**config.mk**
```make
export PLATFORM = ihp-sg13g2
export DESIGN_NAME = res_display
export DESIGN_NICKNAME = d
export VERILOG_FILES = /design/src/rtl/res_display.sv
export SDC_FILE = /design/constraint.sdc
export NUM_CORES = 1
export LEC_CHECK = 0
export BUFFER_PORTS_ARGS = -buffer_cell sg13g2_buf_2
export CORE_MARGIN = 25
export CORE_UTILIZATION = 58
export DETAILED_ROUTE_END_ITERATION = 10
export PLACE_DENSITY = 0.82
export SYNTH_ARGS = -nofsm -noshare
export SYNTH_HDL_FRONTEND = slang
export SYNTH_SLANG_ARGS = --single-unit
```
**constraint.sdc**
```tcl
create_clock -name clk -period 1.6 [get_ports clk]
set_clock_uncertainty 0.05 [all_clocks]
set_input_delay 0.32 -clock clk [delete_from_list [all_inputs] [get_ports clk]]
set_output_delay 0.32 -clock clk [all_outputs]
set_load 0.02 [all_outputs]
```
**src/rtl/res_display.sv**
```systemverilog
// Latches an 8-bit result on load, converts it to 3-digit BCD by sequential double-dabble,
// and scans it onto a 3-digit common-anode 7-segment display. Optional: RES_DISPLAY_LZB_EN.
module res_display #(
  parameter int SCAN_DIV = 50000
) (
  input  logic        clk,
  input  logic        reset,
  input  logic [7:0]  res,
  input  logic        load,
  output logic        busy,
  output logic [11:0] bcd,
  output logic [6:0]  seg,
  output logic [2:0]  an
);

  localparam int CW = (SCAN_DIV > 2) ? $clog2(SCAN_DIV) : 1;

  typedef enum logic [1:0] {IDLE, SHIFT, DONE} state_t;

  state_t          state;
  logic [7:0]      sh;
  logic [11:0]     acc;
  logic [11:0]     acc_adj;
  logic [2:0]      bit_cnt;
  logic [CW-1:0]   scan_cnt;
  logic [1:0]      idx;
  logic [3:0]      nib;
  logic            blank;
  logic [6:0]      seg_nxt;

  function automatic logic [3:0] adj3(input logic [3:0] n);
    return (n >= 4'd5) ? n + 4'd3 : n;
  endfunction

  function automatic logic [6:0] seg_pat(input logic [3:0] n);
    case (n)
      4'd0:    return 7'h40;
      4'd1:    return 7'h79;
      4'd2:    return 7'h24;
      4'd3:    return 7'h30;
      4'd4:    return 7'h19;
      4'd5:    return 7'h12;
      4'd6:    return 7'h02;
      4'd7:    return 7'h78;
      4'd8:    return 7'h00;
      4'd9:    return 7'h10;
      default: return 7'h7F;
    endcase
  endfunction

  always_comb begin
    acc_adj = {adj3(acc[11:8]), adj3(acc[7:4]), adj3(acc[3:0])};
  end

  always_ff @(posedge clk or negedge reset) begin
    if (!reset) begin
      state   <= IDLE;
      sh      <= '0;
      acc     <= '0;
      bit_cnt <= '0;
      busy    <= 1'b0;
      bcd     <= '0;
    end else begin
      case (state)
        IDLE: if (load) begin
          sh      <= res;
          acc     <= '0;
          bit_cnt <= 3'd7;
          busy    <= 1'b1;
          state   <= SHIFT;
        end
        SHIFT: begin
          // adjust-then-shift: one result bit enters the accumulator per cycle
          acc <= {acc_adj[10:0], sh[7]};
          sh  <= {sh[6:0], 1'b0};
          if (bit_cnt == 3'd0) state <= DONE;
          else                 bit_cnt <= bit_cnt - 3'd1;
        end
        DONE: begin
          bcd   <= acc;
          busy  <= 1'b0;
          state <= IDLE;
        end
        default: state <= IDLE;
      endcase
    end
  end

  always_comb begin
    nib   = 4'd0;
    blank = 1'b0;
    case (idx)
      2'd0: nib = bcd[3:0];
      2'd1: nib = bcd[7:4];
      2'd2: nib = bcd[11:8];
      default: nib = 4'hF;
    endcase
`ifdef RES_DISPLAY_LZB_EN
    if (idx == 2'd2 && bcd[11:8] == 4'd0)                      blank = 1'b1;
    if (idx == 2'd1 && bcd[11:8] == 4'd0 && bcd[7:4] == 4'd0) blank = 1'b1;
`endif
    seg_nxt = blank ? 7'h7F : seg_pat(nib);
  end

  // the digit at idx is latched at the wrap, then idx moves on to the next digit
  always_ff @(posedge clk or negedge reset) begin
    if (!reset) begin
      scan_cnt <= '0;
      idx      <= 2'd0;
      seg      <= 7'h7F;
      an       <= 3'b111;
    end else if (scan_cnt == CW'(SCAN_DIV - 1)) begin
      scan_cnt <= '0;
      seg      <= seg_nxt;
      an       <= ~(3'b001 << idx);
      idx      <= (idx == 2'd2) ? 2'd0 : idx + 2'd1;
    end else begin
      scan_cnt <= scan_cnt + CW'(1);
    end
  end

endmodule

```
==> results.sh, run 1 <==
export IMPL_synthMuxAreaShare=0.0702
export IMPL_violations="fanout limit"
export IMPL_critical_path_class="reg -> reg"
export IMPL_drc=0
export IMPL_fmax_mhz=736
export IMPL_startpoint_type="register"
export IMPL_yosysTopAreaCellShare=0.561
export IMPL_synth_area_top_cells="dfrbpq_1, mux2_1, o21ai_1"
export IMPL_gr_usage_all_layers=0.0624
export IMPL_well_tap_count=0
export IMPL_synth_compound_area_share=0.114
export IMPL_area_delta_synth_final_pct=15.0
export IMPL_final_cell_area_mm2=0.00663
export IMPL_ctsResizeCount=0
export IMPL_peakVddDrop_mv=6.74
export IMPL_nets=399
export IMPL_avgSynthCellArea_um2=18.0
export IMPL_power_frac_comb=0.217
export IMPL_p_switching_uw=1340
export IMPL_cts_setup_buffers=0
export IMPL_core_mm2=0.00934
export IMPL_setup_ws_ns=0.242
export IMPL_ys_warn_count=1
export IMPL_hold_viol_final=0
export IMPL_finalSetupTns_ns=0
export IMPL_cts_clk_slew_worst_paths_ns=0.03
export IMPL_final_fill_count=431
export IMPL_row_count=25
export IMPL_clk_latency_ns=0.33
export IMPL_syn_inst=320
export IMPL_drtPass1Iterations=4
export IMPL_worst_pin_slew_ns=0.340
export IMPL_routabilityCongestion=0.502
export IMPL_wl_per_cell_um=23.4
export IMPL_rsz0062_at_grt="false"
export IMPL_worst_endpoint_arrival_ns=1.51
export IMPL_status="finished with violations"
export IMPL_post_route_period_util=0.849
export IMPL_hpwl_um=7230
export IMPL_ys_seq_area_frac=0.561
export IMPL_synth_xor_area_share=0.0403
export IMPL_root_buffer="buf_4"
export IMPL_placedCellCount=369
export IMPL_cts_tree="built"
export IMPL_grt_pass1_vias=2435
export IMPL_whs_ns=0.147
export IMPL_leakagePower_uw=0.212
export IMPL_initial_core_util=0.617
export IMPL_clockBufferDepth=2
export IMPL_setup_violations_final=0
export IMPL_drive_gt1_frac=0.158
export IMPL_n_antenna_cell=0
export IMPL_instances_no_fill=400
export IMPL_detail_route_antenna_nets=0
export IMPL_synthTopCellsByCount="dfrbpq_1, o21ai_1, nand2_1"
export IMPL_numCtsBuffers=17
export IMPL_p_seq_frac=0.553
export IMPL_pwr_share_clk=0.230
export IMPL_switching_share=0.248
export IMPL_syn_num_nets=331
export IMPL_min_period_ns=1.36
export IMPL_die_w_um=150
export IMPL_grt_start_max_net_pins=17
export IMPL_grt_pass1_wl_um=15400
export IMPL_die_y_um=150
export IMPL_clkSinkCount=66
export IMPL_holdBufCountCts=0
export IMPL_synth_area_mm2=0.00577
export IMPL_routed_wl_um=9370
export IMPL_htreeDepth=4
export IMPL_synth_simple_gate_area_frac=0.170
export IMPL_dp_slack_ns=0.264
export IMPL_ys_types=32
export IMPL_synth_comb_area_leader="simple AND/OR/NAND/NOR gates"
export IMPL_drv_fanout=1
export IMPL_crit_required_ns=1.75
export IMPL_synth_seq_cells=66
export IMPL_die_area_mm2=0.0224
export IMPL_p_int_uw=4060
export IMPL_maxCapViolations=0
export IMPL_yosys_most_used_dff="dfrbpq_1"
export IMPL_via_count=2404
export IMPL_slew_headroom=0.864
export IMPL_worstHoldPathType="in -> reg"
export IMPL_pwr_density_cell_mw_per_mm2=813
export IMPL_cp_max_fo=8
export IMPL_ios=34
export IMPL_synth_most_common_cell="dfrbpq_1"
export IMPL_io_buffers=33
export IMPL_drt_initial_drc_count=233
export IMPL_synth_top_area_cell="dfrbpq_1"
export IMPL_end_kind="register"
export IMPL_vias_per_cell=6.01
export IMPL_placed_area_mm2=0.00617
export IMPL_grt_overflow_total=0
export IMPL_slew_violations=0
export IMPL_antenna_found_initial=0
==> final cells by class <==
cell class,instances,area (um2),share of cell area
Timing Repair Buffer,61,523,0.0788
Clock buffer,17,392,0.0591
Inverter,25,136,0.0205
Multi-Input combinational cell,217,2270,0.343
Clock inverter,14,76.2,0.0115
Sequential cell,66,3230,0.487
==> flip-flops by register name, indices dropped and copies added (netlist names) <==
register and flops:
an 3, scan_cnt 16, bit_cnt 3, sh 8, seg 7, bcd 12, idx 2, state 2
busy 1, acc 12
==> per-stage QoR <==
| step | total power (uW) | util |
|---|---|---|
| 3_3_place_gp | 4120 | 0.660 |
| 4_1_cts | 5430 | 0.710 |
| 3_5_place_dp | 4180 | 0.660 |
| 2_1_floorplan | 3780 | - |
| 6_report | 5390 | 0.710 |
| 5_1_grt | 5670 | 0.710 |
==> power groups by stage <==
stage,clock network [uW],registers (uW),logic [uW]
floorplan,0,3000,780
global placement,0,2990,1130
detailed placement,0,3000,1170
CTS,1270,2980,1180
global route,1340,3030,1300
finish,1240,2980,1170
==> final timing paths <==
kind / startpoint / endpoint / slack (ns) / depth (start not counted)
setup reg to reg: idx[1] / seg[6] / 0.24 / 6
max in group asynchronous: reset / scan_cnt[14] / 0.87 / 3
hold / removal: res[4] / sh[4] / 0.15 / 3
hold reg to reg: sh[6] / sh[6] / 0.23 / 2
min in group asynchronous: reset / state[1] / 0.17 / 1
setup / recovery: idx[1] / seg[6] / 0.24 / 6
==> per-layer routing <==
layer	GRT usage	vias up	wire length, um
Metal1	-	1299	-
Metal2	0.170	1071	5230
Metal3	0.0891	34	3940
Metal4	0.000416	0	201
Metal5	0	-	0
==> cells by family after synthesis <==
kind of cell / after synthesis
flops: 66
xor+xnor: 16
mux: 22
simple gates: 111
buf+inv: 37
compound gates: 68
==> worst max-delay path: stages, from the launching register on <==
cell and delay, ns:
dfrbpq_1 0.20, buf_1 0.17, mux2_1 0.21, mux2_2 0.19, o21ai_1 0.17, nand4_1 0.16
o21ai_1 0.08
==> layout by cell type, fill, tap and decap left out, types with 2 or more instances in the layout <==
cell and instances:
dfrbpq_1 66, inv_1 39, o21ai_1 38, buf_2 36
nand2_1 29, buf_1 23, nor2_1 22, mux2_1 19
buf_8 16, a21oi_1 14, and2_1 12, a22oi_1 12
nand3_1 10, xnor2_1 9, xor2_1 7, or2_1 7
nor3_1 6, nand2b_1 6, nand4_1 5, or3_1 4
nor2b_1 3, mux2_2 3, buf_4 3, or4_1 2
a221oi_1 2
No activity file was read; power rests on OpenSTA's default activity.
==> run 2, diff against run 1 <==
--- a/config.mk
+++ b/config.mk
@@ -7,9 +7,9 @@
 export LEC_CHECK = 0
 export BUFFER_PORTS_ARGS = -buffer_cell sg13g2_buf_2
 export CORE_MARGIN = 25
-export CORE_UTILIZATION = 58
+export CORE_UTILIZATION = 52
 export DETAILED_ROUTE_END_ITERATION = 10
-export PLACE_DENSITY = 0.82
+export PLACE_DENSITY = 0.78
 export SYNTH_ARGS = -nofsm -noshare
 export SYNTH_HDL_FRONTEND = slang
 export SYNTH_SLANG_ARGS = --single-unit
==> constraint.sdc (replaced) <==
create_clock -name clk -period 1.15 [get_ports clk]
set_clock_uncertainty 0.05 [all_clocks]
set_input_delay 0.23 -clock clk [delete_from_list [all_inputs] [get_ports clk]]
set_output_delay 0.23 -clock clk [all_outputs]
set_load 0.02 [all_outputs]
==> run 2 against run 1 <==
Effect of this change:
- the flow finishes with violations (fanout limit, setup timing)
- register-to-register slack worse by 0.31 ns
- routed wire length is 6.7% higher
- final cell count increased by 10%
- critical path depth is the same
- combinational power rose by 56%
- via count is 8.6% higher
- first-iteration DRC count down 27%
- die area is 7.6% higher
==> results.sh, run 2 (synthesized netlist as in run 1, its figures left out) <==
export IMPL_final_fill_count=505
export IMPL_placed_area_mm2=0.00649
export IMPL_die_y_um=155
export IMPL_fmax_mhz=821
export IMPL_antenna_found_initial=0
export IMPL_initial_core_util=0.540
export IMPL_numCtsBuffers=17
export IMPL_drc=0
export IMPL_hpwl_um=7350
export IMPL_reg2reg_from="idx[1]"
export IMPL_core_mm2=0.0107
export IMPL_hold_path_startpoint="res[2]"
export IMPL_peakVddDrop_mv=10.7
export IMPL_post_route_period_util=1.06
export IMPL_grt_pass1_vias=2627
export IMPL_htreeDepth=4
export IMPL_grt_start_max_net_pins=17
export IMPL_worst_endpoint_arrival_ns=1.38
export IMPL_hold_viol_final=0
export IMPL_layout_common_cells="dfrbpq_1, buf_1, buf_2"
export IMPL_well_tap_count=0
export IMPL_finalSetupTns_ns=-0.153
export IMPL_multiInputGateArea_mm2=0.00229
export IMPL_pwr_density_cell_mw_per_mm2=1090
export IMPL_via_count=2610
export IMPL_setup_violations_final=5
export IMPL_violations="fanout limit, setup timing"
export IMPL_end_kind="register"
export IMPL_cts_clk_slew_worst_paths_ns=0.03
export IMPL_io_buffers=33
export IMPL_clkSinkCount=66
export IMPL_wl_per_cell_um=22.7
export IMPL_top_regs="scan_cnt: 16 flops, acc: 12 flops, bcd: 12 flops"
export IMPL_vias_per_cell=5.92
export IMPL_final_core_util=0.665
export IMPL_seqCellArea_mm2=0.00324
export IMPL_grt_pass1_wl_um=16200
export IMPL_slew_headroom=0.910
export IMPL_status="finished with violations"
export IMPL_area_delta_synth_final_pct=23.1
export IMPL_nets=440
export IMPL_final_cell_area_mm2=0.00710
export IMPL_leakagePower_uw=0.274
export IMPL_worst_pin_slew_ns=0.227
export IMPL_regMostFlops="scan_cnt"
export IMPL_cts_tree="built"
export IMPL_ios=34
export IMPL_clk_latency_ns=0.33
export IMPL_r2r_slack_ns=-0.07
export IMPL_die_area_mm2=0.0241
export IMPL_largest_reg_flops=16
export IMPL_n_antenna_cell=0
export IMPL_min_path_cells=3
export IMPL_cp_max_fo=7
export IMPL_setup_ws_ns=-0.0681
export IMPL_die_w_um=155
export IMPL_root_buffer="buf_4"
export IMPL_drt_initial_drc_count=171
export IMPL_drive_gt1_frac=0.193
export IMPL_maxCapViolations=0
export IMPL_slew_violations=0
export IMPL_r2r_end="seg[5]"
export IMPL_clockBufferDepth=2
export IMPL_rsz0062_at_grt="true"
export IMPL_gr_usage_all_layers=0.0588
export IMPL_drtPass1Iterations=4
export IMPL_routed_wl_um=9990
export IMPL_critical_path_class="reg -> reg"
export IMPL_min_period_ns=1.22
export IMPL_grt_overflow_total=0
export IMPL_drv_fanout=1
export IMPL_worstHoldPathType="in -> reg"
export IMPL_layout_commonest_cell="dfrbpq_1"
export IMPL_p_total_uw=7730
export IMPL_whs_endpoint="sh[2]"
export IMPL_routabilityCongestion=0.496
export IMPL_detail_route_antenna_nets=0
export IMPL_worst_r2r_path_depth=6
export IMPL_startpoint_type="register"
export IMPL_crit_required_ns=1.31
export IMPL_row_count=27
==> run 2: through the flow <==
| stage | setup WS (ns) | hold slack, ns | instances |
|---|---|---|---|
| 6_report | -0.0681 | 0.0552 | 441 |
| 5_1_grt | -0.163 | 0.0386 | 441 |
| 4_1_cts | -0.0175 | 0.0472 | 434 |
| 3_5_place_dp | -0.0682 | 0.227 | 399 |
| 3_3_place_gp | -0.0153 | 0.220 | 399 |
| 2_1_floorplan | 0.00562 | 0.211 | 320 |
==> run 2: final cells by class <==
class                   instances  area share
clock buffers                  17      0.0552
clock inverters                14      0.0107
inverters                      25      0.0192
multi-input cells             217       0.323
flip-flops and latches         66       0.456
repair buffers                102       0.136
==> run 2: critical path, stage by stage (launching register included) <==
cell,delay [ns]
dfrbpq_2,0.23
buf_1,0.09
mux2_1,0.16
mux2_2,0.14
nand2b_2,0.13
a221oi_1,0.16
mux2_1,0.13
==> run 2: timing repair <==
item	CTS	global route
setup buffers	4	8
setup endpoints to repair	8	17
cloned	0	0
hold endpoints to repair	0	0
gates resized for setup	5	9
pin swaps	4	16
hold buffers	0	0
==> run 2: per-layer routing <==
| metal | track usage | vias to the layer above | routed length (um) |
|---|---|---|---|
| Metal2 | 0.155 | 1169 | 5600 |
| Metal1 | - | 1383 | - |
| Metal4 | 0.000190 | 6 | 292 |
| Metal5 | 0 | - | 37 |
| Metal3 | 0.0881 | 52 | 4070 |
==> run 2: worst max-delay path by stage <==
stage / start / endpoint / slack [ns] / cells after the start
global placement: idx[1] / seg[5] / -0.02 / 6
CTS: idx[1] / seg[3] / -0.02 / 6
global route: idx[1] / seg[5] / -0.16 / 6
floorplan: idx[1] / seg[0] / 0.006 / 6
detailed placement: idx[1] / seg[3] / -0.07 / 6
finish: idx[1] / seg[5] / -0.07 / 6
==> run 2: power breakdown <==
part / total, uW / internal (uW) / switching (uW)
Combinational: 1820 / 868 / 953
Clock: 1750 / 1080 / 670
Sequential: 4160 / 3820 / 333
==> run 3, diff against run 2 <==
--- a/config.mk
+++ b/config.mk
@@ -9,6 +9,7 @@
 export CORE_MARGIN = 25
 export CORE_UTILIZATION = 52
 export DETAILED_ROUTE_END_ITERATION = 10
+export HOLD_SLACK_MARGIN = 0.12
 export PLACE_DENSITY = 0.78
 export SYNTH_ARGS = -nofsm -noshare
 export SYNTH_HDL_FRONTEND = slang
==> constraint.sdc (replaced) <==
create_clock -name clk -period 1 [get_ports clk]
set_clock_uncertainty 0.05 [all_clocks]
set_input_delay 0.2 -clock clk [delete_from_list [all_inputs] [get_ports clk]]
set_output_delay 0.2 -clock clk [all_outputs]
set_load 0.02 [all_outputs]
==> run 3 against run 2 <==
Effect of this change:
- final cell count grew 8.4%
- the run still ends with fanout limit, setup timing unresolved
- maximum frequency rose by 4.8%
- worst setup slack got worse by 0.094 ns
==> results.sh, run 3 (synthesized netlist as in run 1, its figures left out) <==
export IMPL_p_switching_uw=2370
export IMPL_gr_usage_all_layers=0.0629
export IMPL_slew_violations=0
export IMPL_hold_viol_final=0
export IMPL_p_seq_frac=0.497
export IMPL_status="finished with violations"
export IMPL_cts_clk_slew_worst_paths_ns=0.03
export IMPL_drtPass1Iterations=4
export IMPL_worst_endpoint_arrival_ns=1.32
export IMPL_grt_start_max_net_pins=17
export IMPL_clkSinkCount=66
export IMPL_reg2reg_from="idx[1]"
export IMPL_grt_pass1_vias=2702
export IMPL_dp_slack_ns=-0.162
export IMPL_clockBufferDepth=2
export IMPL_pwr_share_clk=0.209
export IMPL_row_count=27
export IMPL_pwr_density_cell_mw_per_mm2=1210
export IMPL_leakagePower_uw=0.250
export IMPL_min_period_ns=1.16
export IMPL_p_int_uw=7240
export IMPL_power_frac_comb=0.294
export IMPL_critical_path_class="reg -> reg"
export IMPL_top_regs="scan_cnt: 16 flops, acc: 12 flops, bcd: 12 flops"
export IMPL_instances_no_fill=478
export IMPL_io_buffers=33
export IMPL_area_delta_synth_final_pct=37.8
export IMPL_placedCellCount=426
export IMPL_die_area_mm2=0.0241
export IMPL_metal3WireLength_um=4290
export IMPL_grt_pass1_wl_um=17000
export IMPL_initial_core_util=0.540
export IMPL_setup_ws_ns=-0.162
export IMPL_post_route_period_util=1.16
export IMPL_drive_gt1_frac=0.274
export IMPL_root_buffer="buf_4"
export IMPL_n_antenna_cell=0
export IMPL_hpwl_um=7650
export IMPL_r2r_end="seg[4]"
export IMPL_die_y_um=155
export IMPL_antenna_found_initial=0
export IMPL_core_mm2=0.0107
export IMPL_worst_r2r_path_depth=6
export IMPL_worstHoldPathType="in -> async"
export IMPL_rsz0062_at_grt="true"
export IMPL_grt_overflow_total=0
export IMPL_routabilityCongestion=0.491
export IMPL_setup_violations_final=22
export IMPL_end_kind="register"
export IMPL_cts_tree="built"
export IMPL_switching_share=0.247
export IMPL_startpoint_type="register"
export IMPL_via_count=2729
export IMPL_slew_headroom=0.924
export IMPL_ios=34
export IMPL_well_tap_count=0
export IMPL_final_core_util=0.744
export IMPL_routed_wl_um=10900
export IMPL_finalSetupTns_ns=-2.20
export IMPL_worst_pin_slew_ns=0.192
export IMPL_clk_latency_ns=0.33
export IMPL_wirelength_metal2_um=6410
export IMPL_violations="fanout limit, setup timing"
export IMPL_detail_route_antenna_nets=0
export IMPL_largest_reg_flops=16
export IMPL_drt_initial_drc_count=147
export IMPL_cp_max_fo=7
export IMPL_nets=477
export IMPL_dr_max_layer_used="Metal4"
export IMPL_maxCapViolations=0
export IMPL_r2r_slack_ns=-0.16
export IMPL_numCtsBuffers=17
export IMPL_layout_common_cells="dfrbpq_1, buf_1, buf_8"
export IMPL_crit_required_ns=1.16
export IMPL_final_fill_count=418
export IMPL_metal4_length_um=193
export IMPL_regMostFlops="scan_cnt"
export IMPL_layout_commonest_cell="dfrbpq_1"
export IMPL_fmax_mhz=861
export IMPL_drc=0
export IMPL_htreeDepth=4
export IMPL_vias_per_cell=5.71
export IMPL_wl_per_cell_um=22.8
export IMPL_die_w_um=155
export IMPL_peakVddDrop_mv=12.1
export IMPL_drv_fanout=1
## run 3: changes by cell type in the layout (fill, tap and decap cells not counted), moves of 3 or more
cell | previous run | this run
nand2_2 | 0 | 4
dlygate4sd3_1 | 0 | 9
buf_8 | 23 | 46
dfrbpq_2 | 3 | 11
dfrbpq_1 | 63 | 55
nand2_1 | 29 | 25
buf_1 | 50 | 47
buf_4 | 6 | 11
## run 3: power by group through the flow
stage / clock (uW) / sequential, uW / combinational (uW)
2_1_floorplan: 0 / 4800 / 1250
3_3_place_gp: 0 / 4740 / 2130
3_5_place_dp: 0 / 4770 / 2220
4_1_cts: 2040 / 4740 / 2360
5_1_grt: 2180 / 4840 / 3080
6_report: 2010 / 4780 / 2830
## run 3: how the worst max path moves through the flow
stage / endpoint / startpoint / depth (start not counted) / slack, ns
2_1_floorplan: seg[5] / idx[1] / 6 / -0.11
3_3_place_gp: seg[4] / idx[1] / 6 / -0.11
3_5_place_dp: seg[4] / idx[1] / 6 / -0.16
4_1_cts: seg[4] / idx[1] / 6 / -0.14
5_1_grt: seg[3] / idx[1] / 5 / -0.22
6_report: seg[4] / idx[1] / 6 / -0.16
## run 3: layer usage
layer / track usage / vias to the layer above
Metal3: 0.0893 / 50
Metal1: - / 1455
Metal4: 0 / 0
Metal5: 0 / -
Metal2: 0.172 / 1224
## run 3: worst max-delay path, stage by stage (launching register included)
cell and delay [ns]:
dfrbpq_2 0.24, mux2_1 0.18, mux2_2 0.18, buf_8 0.09, mux2_1 0.11, or3_1 0.14
o21ai_1 0.04
## run 3: repair_timing
item                                   CTS  global route
setup buffers                            7             6
hold buffers                             9             0
pin swaps                               18            18
endpoints found under the hold margin   10             0
resized for setup                       20            53
setup endpoints to repair               28            46
## run 3: final cells by class
| class | instances | area, um2 | area share |
|---|---|---|---|
| Clock buffer | 17 | 392 | 0.0493 |
| Sequential cell | 66 | 3250 | 0.409 |
| Clock inverter | 14 | 76.2 | 0.00959 |
| Timing Repair Buffer | 139 | 1770 | 0.222 |
| Multi-Input combinational cell | 217 | 2320 | 0.292 |
| Inverter | 25 | 136 | 0.0171 |
## run 3: through the flow
step	power [uW]	cell area [um2]	hold WS, ns
floorplan	6050	5790	0.202
global placement	6870	6740	0.221
detailed placement	6990	6740	0.225
CTS	9140	7510	0.142
global route	10100	7950	0.122
finish	9620	7950	0.148
